--- src/rtl/vi_pipe_pkg.sv ---
// Shared pipeline widths plus the latency helper used by the exe/reg bypass logic.
// Pure package: no state, no timing.
package vi_pipe_pkg;

  localparam int XLEN       = 64;
  localparam int REG_ADDR_W = 5;
  localparam int NUM_REGS   = 32;
  localparam int LAT_W      = 3;

  // A zero latency field still occupies the long unit for one cycle.
  function automatic logic [LAT_W-1:0] eff_latency(input logic [LAT_W-1:0] lat);
    return (lat == '0) ? LAT_W'(1) : lat;
  endfunction

endpackage

--- src/rtl/bypass_mux.sv ---
// Operand forward select: x0 -> exe -> long return -> writeback -> register file.
// Purely combinational, zero latency, no backpressure.
module bypass_mux
  import vi_pipe_pkg::*;
(
  input  logic [REG_ADDR_W-1:0] i_addr,
  input  logic [XLEN-1:0]       i_reg_data,
  input  logic                  i_exe_we,
  input  logic [REG_ADDR_W-1:0] i_exe_addr,
  input  logic [XLEN-1:0]       i_exe_data,
  input  logic                  i_long_vld,
  input  logic [REG_ADDR_W-1:0] i_long_addr,
  input  logic [XLEN-1:0]       i_long_data,
  input  logic                  i_wb_we,
  input  logic [REG_ADDR_W-1:0] i_wb_addr,
  input  logic [XLEN-1:0]       i_wb_data,
  output logic [XLEN-1:0]       o_data
);

  always_comb begin
    o_data = i_reg_data;
    if (i_addr == '0)
      o_data = '0;
    else if (i_exe_we && (i_exe_addr == i_addr))
      o_data = i_exe_data;
    else if (i_long_vld && (i_long_addr == i_addr))
      o_data = i_long_data;
    else if (i_wb_we && (i_wb_addr == i_addr))
      o_data = i_wb_data;
  end

endmodule

--- src/rtl/exe_reg_bypass.sv ---
// Reg->exe operand bypass with long-op scoreboard; fwd is combinational, stall is same-cycle.
// Stall holds the register stage on RAW/WAW against in-flight long ops or a busy long unit.
module exe_reg_bypass
  import vi_pipe_pkg::*;
(
  input  logic                  clock,
  input  logic                  reset,
  input  logic                  reg_issue_valid,
  input  logic [REG_ADDR_W-1:0] reg_read_addr_a,
  input  logic [REG_ADDR_W-1:0] reg_read_addr_b,
  input  logic [XLEN-1:0]       reg_int_data_a,
  input  logic [XLEN-1:0]       reg_int_data_b,
  input  logic                  reg_int_write_enable,
  input  logic [REG_ADDR_W-1:0] reg_write_addr,
  input  logic                  reg_is_long,
  input  logic [LAT_W-1:0]      reg_long_latency,
  input  logic                  exe_int_write_enable,
  input  logic [REG_ADDR_W-1:0] exe_write_addr,
  input  logic [XLEN-1:0]       exe_result,
  input  logic                  long_valid,
  input  logic [REG_ADDR_W-1:0] long_write_addr,
  input  logic [XLEN-1:0]       long_data,
  input  logic                  wb_int_write_enable,
  input  logic [REG_ADDR_W-1:0] wb_write_addr,
  input  logic [XLEN-1:0]       wb_data,
  output logic [XLEN-1:0]       fwd_int_data_a,
  output logic [XLEN-1:0]       fwd_int_data_b,
  output logic                  stall
);

  logic [NUM_REGS-1:0] r_busy;
  logic [LAT_W-1:0]    r_long_cnt;

  logic [NUM_REGS-1:0] w_busy_nxt;
  logic w_raw_a, w_raw_b, w_waw, w_struct;
  logic w_accept, w_long_issue, w_busy_set;

  // A long result returning this cycle is forwarded, so it resolves its own hazard.
  assign w_raw_a  = (reg_read_addr_a != '0) && r_busy[reg_read_addr_a] &&
                    !(long_valid && (long_write_addr == reg_read_addr_a));
  assign w_raw_b  = (reg_read_addr_b != '0) && r_busy[reg_read_addr_b] &&
                    !(long_valid && (long_write_addr == reg_read_addr_b));
  assign w_waw    = reg_int_write_enable && r_busy[reg_write_addr] &&
                    !(long_valid && (long_write_addr == reg_write_addr));
  assign w_struct = reg_is_long && (r_long_cnt != '0);

  assign stall = reg_issue_valid && !reset && (w_raw_a || w_raw_b || w_waw || w_struct);

  assign w_accept     = reg_issue_valid && !stall;
  assign w_long_issue = w_accept && reg_is_long;
  assign w_busy_set   = w_long_issue && reg_int_write_enable && (reg_write_addr != '0);

  // Set is applied after clear so a same-address collision leaves the bit set.
  always_comb begin
    w_busy_nxt = r_busy;
    if (long_valid)
      w_busy_nxt[long_write_addr] = 1'b0;
    if (w_busy_set)
      w_busy_nxt[reg_write_addr] = 1'b1;
  end

  always_ff @(posedge clock) begin
    if (reset) begin
      r_busy     <= '0;
      r_long_cnt <= '0;
    end else begin
      r_busy <= w_busy_nxt;
      if (w_long_issue)
        r_long_cnt <= eff_latency(reg_long_latency);
      else if (r_long_cnt != '0)
        r_long_cnt <= r_long_cnt - LAT_W'(1);
    end
  end

  bypass_mux u_mux_a (
    .i_addr      (reg_read_addr_a),
    .i_reg_data  (reg_int_data_a),
    .i_exe_we    (exe_int_write_enable),
    .i_exe_addr  (exe_write_addr),
    .i_exe_data  (exe_result),
    .i_long_vld  (long_valid),
    .i_long_addr (long_write_addr),
    .i_long_data (long_data),
    .i_wb_we     (wb_int_write_enable),
    .i_wb_addr   (wb_write_addr),
    .i_wb_data   (wb_data),
    .o_data      (fwd_int_data_a)
  );

  bypass_mux u_mux_b (
    .i_addr      (reg_read_addr_b),
    .i_reg_data  (reg_int_data_b),
    .i_exe_we    (exe_int_write_enable),
    .i_exe_addr  (exe_write_addr),
    .i_exe_data  (exe_result),
    .i_long_vld  (long_valid),
    .i_long_addr (long_write_addr),
    .i_long_data (long_data),
    .i_wb_we     (wb_int_write_enable),
    .i_wb_addr   (wb_write_addr),
    .i_wb_data   (wb_data),
    .o_data      (fwd_int_data_b)
  );

endmodule

--- config.mk ---
export PLATFORM = ihp-sg13g2
export DESIGN_NAME = exe_reg_bypass
export DESIGN_NICKNAME = d
export VERILOG_FILES = /design/src/rtl/vi_pipe_pkg.sv /design/src/rtl/bypass_mux.sv /design/src/rtl/exe_reg_bypass.sv
export SDC_FILE = /design/constraint.sdc
export NUM_CORES = 1
export LEC_CHECK = 0
export CAP_MARGIN = 30
export CORE_ASPECT_RATIO = 0.75
export CORE_MARGIN = 24
export CORE_UTILIZATION = 55
export DETAILED_ROUTE_END_ITERATION = 7
export DONT_BUFFER_PORTS = 1
export MAX_ROUTING_LAYER = Metal4
export PLACE_DENSITY = 0.77
export SYNTH_ARGS = -nofsm -noshare
export SYNTH_HDL_FRONTEND = slang
export SYNTH_SLANG_ARGS = --single-unit
--- constraint.sdc ---
create_clock -name clock -period 2.4 [get_ports clock]
set_input_delay 0.48 -clock clock [delete_from_list [all_inputs] [get_ports clock]]
set_output_delay 0.48 -clock clock [all_outputs]
set_load 0.03 [all_outputs]
### Word-level counts from Yosys, hierarchy flattened

Cells that the tools add are included.
Widths: inputs -> output; s select.

* add/sub/neg operators: 1
* mux-type cells: 23
* $lt $le $gt $ge: 6
* bitwise logic cells: 3
* reduce and logical (&&, ||, !) cells: 38
* eq/ne operators: 7

Operators by type and width (count)
* $mux 64: 8
* $mux 32: 2
* $eq 5x5->1: 7
* $and 32x32->32: 1
* $not 32->32: 1
* $or 32x32->32: 1
* $lt 5x6->1 const B: 4
* $logic_and 1x1->1: 22
* $bmux 1 s5: 3
* $reduce_bool 5->1: 3
* $demux 1 s5: 2
* $ge 5x1->1 const B: 2
* $logic_not 5->1: 2
* $mux 3: 3
* $logic_not 1->1: 5
* $mux 1: 5
* $logic_not 3->1: 1
* $logic_or 1x1->1: 3
* $reduce_bool 3->1: 1
* $sub 3x1->3 const B: 1
* $reduce_bool 2->1: 1

* input port bits: 361
* output and inout bits: 129
* bits in registers: 35

### Logic depth before layout (Yosys ltp)

Gate-level depths: netlist (run 1).

* word-level depth: 14
* depth in mapped cells: 11
* depth with buffers taken out: 7

### By module

From an unflattened synthesis (run 1), not the netlist that was laid out.

* cells, all modules: 1141
* area, all modules: 15707.1 um2

Modules (own cells, without submodules)
* bypass_mux: instances 2, cells each 393, area an instance 5064.0 um2, sequential area each 0.0 um2
* exe_reg_bypass: instances 1, cells each 355, area an instance 5579.2 um2, sequential area each 1714.6 um2

### Worst setup path before layout (run 1)

Ideal clock, no wire load.

* path kind: input to output
* from: input reg_read_addr_a[2]
* to: output fwd_int_data_a[10]
* stages on the path: 11
* slack: 0.240 ns
* arrival: 1.680 ns
* required time: 1.920 ns
* cells stage by stage: buf_8 -> buf_16 -> xor2_1 -> nor4_2 -> and3_2 -> buf_8 -> buf_8 -> mux2_1 -> mux2_1 -> nand2_1 -> a21oi_1

* longest elaborated chain between the ends: 6
* elaborated cells between the ends (all ways): 11
* those cells by class: eq/ne (3); mux (4); reduce/logical (4)

RTL lines
* start: declaration: line exe_reg_bypass.sv:9 `input logic [REG_ADDR_W-1:0] reg_read_addr_a,`
* $eq 5x5->1: line bypass_mux.sv:28 `else if (i_wb_we && (i_wb_addr == i_addr))`
* $logic_and 1x1->1: line bypass_mux.sv:28
* $mux 64: line bypass_mux.sv:28
* $mux 64: line bypass_mux.sv:26 `else if (i_long_vld && (i_long_addr == i_addr))`
* $mux 64: line bypass_mux.sv:24 `else if (i_exe_we && (i_exe_addr == i_addr))`
* $mux 64 (*): line bypass_mux.sv:22 `if (i_addr == '0)`
* end: declaration: line exe_reg_bypass.sv:26 `output logic [XLEN-1:0] fwd_int_data_a,`

Mark *: on every way between the ends. The rest lies on a longest branch, timed or not.

### Worst setup path in the final report (run 1)

* from: input long_write_addr[4]
* to: output fwd_int_data_b[43]

* longest elaborated chain between the ends: 5

RTL lines
* start: declaration: line exe_reg_bypass.sv:21 `input logic [REG_ADDR_W-1:0] long_write_addr,`
* $eq 5x5->1: line bypass_mux.sv:26
* $logic_and 1x1->1: line bypass_mux.sv:26
* $mux 64: line bypass_mux.sv:26
* $mux 64: line bypass_mux.sv:24
* $mux 64: line bypass_mux.sv:22
* end: declaration: line exe_reg_bypass.sv:27 `output logic [XLEN-1:0] fwd_int_data_b,`

Every way passes these cells.

==> results of run 1 <==
==> cells by family (layout without fill, tap and decap cells) <==
| kind of cell | after synthesis | after routing |
|---|---|---|
| other cells | 1 | 35 |
| xor+xnor | 35 | 35 |
| buf+inv | 124 | 281 |
| compound gates | 207 | 207 |
| simple gates | 429 | 429 |
| mux | 289 | 289 |
| flops | 35 | 35 |
==> layer usage <==
layer	share of wire	global-route usage	vias up	wire length, um
Metal5	0	-	-	0
Metal4	0.077	0.00511	0	4710
Metal3	0.48	0.282	814	28900
Metal2	0.45	0.397	4904	27200
Metal1	-	-	4262	-
==> worst max-delay path by stage <==
stage                            start                  to  slack [ps]  depth (start not counted)
global route        reg_read_addr_b[2]  fwd_int_data_b[53]           3                         10
floorplan           reg_read_addr_a[2]  fwd_int_data_a[10]         240                         11
detailed placement  reg_read_addr_a[1]  fwd_int_data_a[17]          40                          9
CTS                 reg_read_addr_a[1]  fwd_int_data_a[17]          30                          9
finish              long_write_addr[4]  fwd_int_data_b[43]          60                         10
global placement    reg_read_addr_a[3]  fwd_int_data_a[25]          80                          9
==> placed cells by master, fill, tap and decap left out, types with 9 or more instances in the layout <==
master,n
a21oi_1,135
buf_1,73
buf_2,29
buf_4,18
buf_8,144
dfrbpq_1,35
inv_1,16
mux2_1,271
mux4_1,18
nand2_1,294
nand2b_1,9
nand3_1,11
nor2_1,18
nor2b_1,38
nor4_1,13
nor4_2,9
o21ai_1,70
tiehi,35
xor2_1,28
==> Yosys cell counts (all sizes together) <==
library cell,instances
mux4,18
a21oi,135
dfrbpq,35
nor3,5
and2,2
mux2,271
o21ai,70
or2,4
nor4,22
nor2b,39
nor2,20
and3,11
or3,1
buf,113
tiehi,1
a22oi,2
xor2,28
nand3b,5
nand3,11
nand2,296
nand2b,10
inv,11
nand4,3
xnor2,7
==> power by group <==
| part | internal, uW | switching (uW) |
|---|---|---|
| registers | 794 | 2.10 |
| logic | 619 | 546 |
| clock network | 281 | 186 |
==> layout make-up <==
type	count	area [um2]
clock buffer	9	212
clock inverter	5	27.2
fill	1280	8490
inverter	11	59.9
multi-input combinational	960	11500
sequential	35	1710
tie	35	254
timing repair buffer	256	4280
==> timing repair <==
item | in CTS | in global routing
resized for setup | 0 | 2
setup endpoints to repair | 0 | 13
hold buffers | 0 | 0
==> critical path: stages <==
cell and delay [ps]:
xor2_1 120, nor4_2 180, and3_1 170, buf_8 100
buf_2 110, buf_1 210, mux2_1 170, nand2_1 70
a21oi_1 120, buf_8 120
==> through the flow <==
step / hold WS [ps] / utilization / instance area [um2]
after floorplan: 273 / - / 15200
after global placement: 307 / 0.671 / 17900
after detailed placement: 308 / 0.671 / 17900
after CTS: 315 / 0.680 / 18100
after global routing: 335 / 0.681 / 18100
final: 320 / 0.681 / 18100
==> flip-flops by register name, indices dropped and copies added, names as in the netlist <==
register / count
r_busy: 32
r_long_cnt: 3
==> results.sh, run 1 <==
export IMPL_drt_total_wl_mm=60.9
export IMPL_setup_ws_ps=55.7
export IMPL_drv_fanout=0
export IMPL_hold_path_end="r_busy[0]$_SDFF_PP0_"
export IMPL_cts_sinks=35
export IMPL_avgSynthCellArea_um2=13.4
export IMPL_postCtsSetupBuffers=0
export IMPL_io_pins=490
export IMPL_htree_levels=3
export IMPL_antennaDiodeCount=0
export IMPL_r2r_end="r_busy[23]$_SDFF_PP0_"
export IMPL_rsz0062_at_grt="false"
export IMPL_power_total_uw=2430
export IMPL_hold_start="r_busy[0]$_SDFF_PP0_"
export IMPL_synth_seq_area_share=0.115
export IMPL_chipWidth_um=238
export IMPL_crit_type="input port to primary output"
export IMPL_grt_use_total=0.233
export IMPL_cp_arrival_ps=1860
export IMPL_synth_xor_area_frac=0.0339
export IMPL_fin_skew_ps=4.91
export IMPL_r2r_start="r_busy[10]$_SDFF_PP0_"
export IMPL_layout_drive_gt1_share=0.160
export IMPL_final_max_slew_viol_count=0
export IMPL_netlist_area_mm2=0.0150
export IMPL_critical_path_max_fanout=9
export IMPL_cts_root_buf="buf_8"
export IMPL_dr_total_vias=9980
export IMPL_ys_types=34
export IMPL_vias_per_cell=7.61
export IMPL_cts_tree="built"
export IMPL_muxShareOfSynthArea=0.374
export IMPL_fmax_mhz=427
export IMPL_start_kind="input port"
export IMPL_status="finished clean"
export IMPL_nNetsFinal=1669
export IMPL_place_congestion=0.907
export IMPL_wl_per_cell_um=46.4
export IMPL_preCtsSetupSlack_ps=37.4
export IMPL_drc=0
export IMPL_dpl_hpwl_mm=53.4
export IMPL_cts_buffer_depth=2
export IMPL_synthCells=1120
export IMPL_antenna_found_initial=0
export IMPL_num_tap_cells=0
export IMPL_initial_core_util=0.563
export IMPL_fin_cells=1311
export IMPL_reg2reg_slack_ps=690
export IMPL_ys_warn_count=1
export IMPL_insertion_delay_ps=180
export IMPL_firstDrtPassIters=5
export IMPL_synthSimpleGateAreaFrac=0.237
export IMPL_grt_pass1_wl_mm=84.3
export IMPL_powerDensity_mw_per_mm2=134
export IMPL_yosysTopAreaCell="mux2_1"
export IMPL_first_iter_violations=1341
export IMPL_ir_drop_mv=3.68
export IMPL_maxCapViolCount=0
export IMPL_ant_nets=0
export IMPL_hp_class="register to register"
export IMPL_ys_ff_latch=35
export IMPL_synthTopCellsByArea="mux2_1, nand2_1, dfrbpq_1"
export IMPL_synth_top_cell_area_share=0.329
export IMPL_period_share=0.977
export IMPL_post_place_cells=1297
export IMPL_max_slew_margin=0.786
export IMPL_hold_violations=0
export IMPL_clk_pin_slew_ps=30
export IMPL_r2r_cells=8
export IMPL_overflow=0
export IMPL_grt_max_degree=37
export IMPL_die_h_um=191
export IMPL_synth_compound_area_share=0.126
export IMPL_required_ps=1920
export IMPL_tns_ps=0
export IMPL_p_leak_uw=0.689
export IMPL_port_buffers=0
export IMPL_coreArea_mm2=0.0266
export IMPL_setup_viol=0
export IMPL_worst_pin_slew_ps=537
export IMPL_synth_comb_area_leader="multiplexers"
export IMPL_rows=37
export IMPL_endpoint_kind="primary output"
export IMPL_min_path_cells=2
export IMPL_die_area_mm2=0.0455
export IMPL_min_period_ps=2340
export IMPL_area_growth_pct=20.9
export IMPL_grt_pass1_vias=9295
export IMPL_cts_buffers=9
(Power assumes the default switching activity.)
==> run 2, diff against run 1 <==
SETUP_SLACK_MARGIN = 0.5   (was default)
clock period = 2.6 ns   (was 2.4 ns; I/O delays follow)
==> run 2 against run 1 <==
  * First-iteration DRC count grew 3.1%
  * Combinational power shrank 26%
  * Flip-flop and latch count is the same
  * Sequential share of layout area is essentially flat
  * Final cell count shrank 6.8%
  * Register-to-register slack gained 190 ps
  * Power shrank 17%
  * Critical path depth is the same
  * Cell area shrank 0.39%
  * Clock power shrank 9.6%
  * Wire length shrank 0.50%
==> results.sh, run 2 (synthesis gave the netlist of run 1 again) <==
export IMPL_tns_ps=0
export IMPL_final_common_cell="mux2_1"
export IMPL_fin_skew_ps=3.50
export IMPL_coreArea_mm2=0.0266
export IMPL_setup_viol=0
export IMPL_reg_top3="r_busy (32), r_long_cnt (3)"
export IMPL_dpl_hpwl_mm=48.8
export IMPL_p_leak_uw=0.717
export IMPL_largest_reg_flops=32
export IMPL_cts_buffers=9
export IMPL_cts_sinks=35
export IMPL_fmax_mhz=418
export IMPL_worst_pin_slew_ps=519
export IMPL_num_tap_cells=0
export IMPL_grt_use_total=0.224
export IMPL_hold_violations=0
export IMPL_cts_tree="built"
export IMPL_area_growth_pct=20.4
export IMPL_grt_max_degree=37
export IMPL_chipWidth_um=238
export IMPL_nNetsFinal=1580
export IMPL_required_ps=2080
export IMPL_ir_drop_mv=4.17
export IMPL_multi_input_area_mm2=0.0127
export IMPL_mostFrequentLayoutCells="mux2_1, nand2_1, nand2_2, a21oi_2, o21ai_1"
export IMPL_r2r_start="r_busy[10]$_SDFF_PP0_"
export IMPL_firstDrtPassIters=5
export IMPL_grt_pass1_wl_mm=80.3
export IMPL_dpl_instance_area_mm2=0.0159
export IMPL_hold_buffers=0
export IMPL_vias_per_cell=7.75
export IMPL_antenna_found_initial=0
export IMPL_final_max_slew_viol_count=0
export IMPL_dr_total_vias=9470
export IMPL_register_area_mm2=0.00171
export IMPL_place_congestion=0.899
export IMPL_reg2reg_slack_ps=880
export IMPL_overflow=0
export IMPL_cp_arrival_ps=1870
export IMPL_htree_levels=3
export IMPL_clk_pin_slew_ps=30
export IMPL_drv_fanout=0
export IMPL_min_path_cells=2
export IMPL_wl_per_cell_um=49.6
export IMPL_hp_class="register to register"
export IMPL_r2r_end="r_busy[1]$_SDFF_PP0_"
export IMPL_post_place_cells=1168
export IMPL_min_period_ps=2390
export IMPL_critical_path_max_fanout=4
export IMPL_hold_path_end="r_busy[0]$_SDFF_PP0_"
export IMPL_fin_area_mm2=0.0180
export IMPL_insertion_delay_ps=180
export IMPL_port_buffers=0
export IMPL_layout_drive_gt1_share=0.331
export IMPL_drt_total_wl_mm=60.6
export IMPL_fin_cells=1222
export IMPL_cts_buffer_depth=2
export IMPL_powerDensity_mw_per_mm2=112
export IMPL_endpoint_kind="primary output"
export IMPL_timing_hold_ws_ps=314
export IMPL_rows=37
export IMPL_fillers=1185
export IMPL_crit_type="input port to primary output"
export IMPL_hold_start="r_busy[0]$_SDFF_PP0_"
export IMPL_period_share=0.920
export IMPL_drc=0
export IMPL_status="finished clean"
export IMPL_initial_core_util=0.563
export IMPL_first_iter_violations=1383
export IMPL_max_slew_margin=0.793
export IMPL_ant_nets=0
export IMPL_maxCapViolCount=0
export IMPL_rsz0062_at_grt="true"
export IMPL_antennaDiodeCount=0
export IMPL_die_h_um=191
export IMPL_r2r_cells=10
export IMPL_cts_root_buf="buf_8"
export IMPL_die_area_mm2=0.0455
export IMPL_start_kind="input port"
export IMPL_top_register="r_busy"
export IMPL_io_pins=490
export IMPL_grt_pass1_vias=8932
## run 2: cell types whose count changed in the layout (fill, tap and decap cells not counted), moves of 3 or more
cell     previous run  this run
and3_1              8         5
a21oi_1           135         7
buf_4              18        23
buf_1              73        54
nand2_2             2       130
buf_16              1        27
nand2_1           294       166
a21oi_2             0       128
buf_8             144        44
and3_2              3         6
## run 2: worst max-delay path, cell delays in order
cell	delay [ps]
xor2_1	100
nor4_2	190
and3_2	290
buf_8	120
buf_16	70
buf_16	70
mux2_1	180
mux2_1	140
nand2_2	50
a21oi_2	140
## run 2: routing by layer
metal | wire length, um | GRT usage
Metal2 | 26500 | 0.357
Metal3 | 29500 | 0.287
Metal4 | 4540 | 0.00848
Metal5 | 0 | -
## run 2: worst max path at each step
stage / start / end / slack [ps] / cells after the start
2_1_floorplan: reg_read_addr_b[2] / fwd_int_data_b[14] / 470 / 11
4_1_cts: reg_read_addr_a[3] / fwd_int_data_a[37] / 290 / 9
6_report: wb_write_addr[2] / fwd_int_data_a[23] / 210 / 10
5_1_grt: reg_read_addr_a[3] / fwd_int_data_a[23] / 180 / 10
3_5_place_dp: reg_read_addr_a[3] / fwd_int_data_a[62] / 160 / 9
3_3_place_gp: reg_read_addr_b[0] / fwd_int_data_b[47] / 190 / 9
## run 2: cell type report
type,instances,share of cell area
clock buffers,9,0.0118
repair buffers,167,0.168
flip-flops and latches,35,0.0951
tie cells,35,0.0141
inverters,11,0.00332
clock inverters,5,0.00151
multi-input cells,960,0.706
## run 2: report_power, final
| part | internal, uW | switching (uW) |
|---|---|---|
| Combinational | 367 | 488 |
| Sequential | 733 | 2.06 |
| Clock | 259 | 163 |
| Total | 1360 | 653 |
## run 2: per-stage QoR
| step | total power (uW) | utilization | setup slack (ps) |
|---|---|---|---|
| after floorplan | 1470 | - | 467 |
| after global placement | 1500 | 0.600 | 191 |
| after detailed placement | 1510 | 0.600 | 163 |
| after CTS | 1980 | 0.662 | 291 |
| after global routing | 2080 | 0.678 | 183 |
| final | 2010 | 0.678 | 207 |
## run 2: what timing repair did
action,in CTS,in global routing
pin swaps,105,73
setup buffers,33,7
endpoints found under the setup margin,129,129
gates resized for setup,151,39
==> run 3, diff against run 2 <==
ABC_AREA = 1   (was default)
PLACE_DENSITY = default   (was 0.77)
PLACE_DENSITY_LB_ADDON = 0.1   (was default)
==> run 3 against run 2 <==
  * Utilization is 16 points higher
  * Flip-flop and latch count stayed put
  * Cell area is 19% higher
  * Largest cell class unchanged
  * Sequential power is 1% higher
==> results.sh, run 3 <==
export IMPL_antenna_found_initial=0
export IMPL_first_iter_violations=1943
export IMPL_preCtsSetupSlack_ps=63.8
export IMPL_p_seq_frac=0.318
export IMPL_clkPwrFrac=0.185
export IMPL_nNetsFinal=2112
export IMPL_netlist_area_mm2=0.0148
export IMPL_slowest_delay_ps=150
export IMPL_wl_per_cell_um=41.9
export IMPL_final_common_cell="nand2_1"
export IMPL_cts_sinks=35
export IMPL_endpoint_kind="primary output"
export IMPL_antennaDiodeCount=0
export IMPL_largest_reg_flops=32
export IMPL_mostFrequentLayoutCells="nand2_1, nand3_1, nor2_2, nand2b_1, a22oi_1"
export IMPL_register_area_mm2=0.00171
export IMPL_coreArea_mm2=0.0257
export IMPL_grt_pass1_wl_mm=91.9
export IMPL_layout_drive_gt1_share=0.295
export IMPL_min_path_cells=2
export IMPL_path_cells="inv_8, o21ai_1, nand2_1, nor4_2, buf_2, buf_16, buf_16, buf_16, buf_16, a21oi_2, a22oi_1, nor2_2, buf_8"
export IMPL_hold_violations=0
export IMPL_cp_arrival_ps=1740
export IMPL_r2r_end="r_busy[22]$_SDFF_PP0_"
export IMPL_synthCells=1538
export IMPL_p_int_uw=1500
export IMPL_power_total_uw=2340
export IMPL_ys_ff_latch=35
export IMPL_critical_path_max_fanout=8
export IMPL_final_max_slew_viol_count=0
export IMPL_start_kind="input port"
export IMPL_dr_total_vias=13356
export IMPL_setup_viol=0
export IMPL_chipWidth_um=237
export IMPL_place_congestion=0.947
export IMPL_drt_total_wl_mm=73.5
export IMPL_htree_levels=3
export IMPL_powerDensity_mw_per_mm2=109
export IMPL_hp_class="register to register"
export IMPL_ys_warn_count=1
export IMPL_drt_metal2_wl_mm=30.8
export IMPL_overflow=0
export IMPL_tns_ps=0
export IMPL_initial_core_util=0.575
export IMPL_fin_skew_ps=6.40
export IMPL_port_buffers=0
export IMPL_num_tap_cells=0
export IMPL_max_slew_margin=0.744
export IMPL_synth_ff_type="dfrbpq_1"
export IMPL_synthTopCellsByArea="nand2_1, nand3_1, dfrbpq_1"
export IMPL_grt_pass1_vias=11373
export IMPL_grt_use_total=0.251
export IMPL_cts_tree="built"
export IMPL_fillers=930
export IMPL_p_leak_uw=0.524
export IMPL_synth_common_cells="nand2_1, nand3_1, nor2_1, a21oi_1, nand2b_1"
export IMPL_ys_types=30
export IMPL_status="finished clean"
export IMPL_drv_fanout=0
export IMPL_vias_per_cell=7.61
export IMPL_cts_root_buf="buf_8"
export IMPL_crit_slowest_cell="buf_2"
export IMPL_reg2reg_slack_ps=700
export IMPL_fmax_mhz=442
export IMPL_die_area_mm2=0.0451
export IMPL_crit_type="input port to primary output"
export IMPL_setup_ws_ps=339
export IMPL_required_ps=2080
export IMPL_min_period_ps=2260
export IMPL_period_share=0.870
export IMPL_io_pins=490
export IMPL_metal4_length_mm=9.12
export IMPL_top_register="r_busy"
export IMPL_rows=36
export IMPL_ir_drop_mv=4.32
export IMPL_p_sw_uw=837
export IMPL_ant_nets=0
export IMPL_cts_buffer_depth=2
export IMPL_rsz0062_at_grt="true"
export IMPL_dpl_hpwl_mm=55.8
export IMPL_hold_path_end="r_long_cnt[2]$_SDFFE_PP0P_"
export IMPL_hold_start="r_long_cnt[2]$_SDFFE_PP0P_"
export IMPL_critPathBufInv=7
export IMPL_die_h_um=190
export IMPL_insertion_delay_ps=180
export IMPL_wl_metal3_mm=33.7
export IMPL_area_growth_pct=45.2
export IMPL_yosysTopAreaCell="nand2_1"
export IMPL_grt_max_degree=24
export IMPL_cp_top_family="buffers and inverters"
export IMPL_multi_input_area_mm2=0.0120
export IMPL_pwr_share_comb=0.497
export IMPL_avgSynthCellArea_um2=9.61
export IMPL_maxCapViolCount=0
export IMPL_sw_frac_of_total=0.358
export IMPL_yosysMostFrequentCell="nand2_1"
export IMPL_drc=0
export IMPL_r2r_start="r_busy[9]$_SDFF_PP0_"
export IMPL_worst_pin_slew_ps=642
export IMPL_cp_common_cell="buf_16"
export IMPL_firstDrtPassIters=5
export IMPL_r2r_cells=18
export IMPL_cts_buffers=9
export IMPL_synth_seq_area_share=0.116
export IMPL_reg_top3="r_busy (32), r_long_cnt (3)"
export IMPL_synth_top_cell_area_share=0.133
export IMPL_clk_pin_slew_ps=30
export IMPL_hold_buffers=0
run 3: kinds of logic (layout without fill, tap and decap cells):
kind of cell,after synthesis,in the layout,synth area share
xor+xnor,23,23,0.0226
buf+inv,268,450,0.131
simple gates,890,890,0.515
flops,35,35,0.116
other cells,1,35,0.000491
compound gates,321,321,0.215
run 3: per-stage QoR:
step           std cells  hold slack (ps)  utilization  cell area (um2)
3_3_place_gp        1686              291        0.667            17200
4_1_cts             1725              311        0.744            19100
2_1_floorplan       1572              280            -            15700
3_5_place_dp        1687              304        0.667            17200
5_1_grt             1754              323        0.834            21500
6_report            1754              309        0.834            21500
run 3: power groups by stage:
stage | registers [uW] | logic, uW | clock network (uW)
2_1_floorplan | 748 | 650 | 0
3_3_place_gp | 749 | 936 | 0
3_5_place_dp | 750 | 946 | 0
4_1_cts | 743 | 1020 | 428
5_1_grt | 743 | 1210 | 456
6_report | 743 | 1160 | 432
run 3: worst register-to-register path, stage delays in order, from the launching register on:
cell	delay [ps]
dfrbpq_1	200
inv_1	90
nand2_1	70
nand3_1	40
nand2_1	70
nand2_1	60
nand2_1	100
nand2_1	50
nand3_1	90
nand3_1	90
nand3_1	210
nand2_2	100
nand3_1	120
buf_8	120
buf_16	80
buf_1	80
nor3_2	100
nor2b_1	60
nor2b_1	60
run 3: worst max path at each step:
| stage | start | to | slack, ps | cells past startpoint |
|---|---|---|---|---|
| after floorplan | reg_read_addr_b[4] | fwd_int_data_b[52] | 400 | 10 |
| after global placement | reg_read_addr_a[1] | fwd_int_data_a[37] | 80 | 12 |
| after detailed placement | reg_read_addr_a[1] | fwd_int_data_a[24] | 60 | 12 |
| after CTS | wb_write_addr[4] | fwd_int_data_b[25] | 460 | 11 |
| after global routing | reg_read_addr_a[0] | fwd_int_data_a[23] | 280 | 14 |
| final | long_valid | fwd_int_data_a[7] | 340 | 13 |
run 3: area by class of cell:
| type | count | area share |
|---|---|---|
| inverter | 124 | 0.0379 |
| clock inverter | 5 | 0.00127 |
| clock buffer | 9 | 0.00989 |
| timing repair buffer | 312 | 0.301 |
| sequential | 35 | 0.0798 |
| multi-input combinational | 1234 | 0.558 |
| tie | 35 | 0.0118 |
run 3: repair_timing:
| action | CTS | global route |
|---|---|---|
| gates resized for setup | 258 | 236 |
| pin swaps | 88 | 199 |
| setup buffers | 24 | 29 |
| endpoints found under the setup margin | 133 | 155 |
run 3: layer usage:
| layer | GRT usage | part of all wire |
|---|---|---|
| Metal3 | 0.317 | 0.46 |
| Metal2 | 0.411 | 0.42 |
| Metal4 | 0.00922 | 0.12 |
| Metal5 | - | 0 |
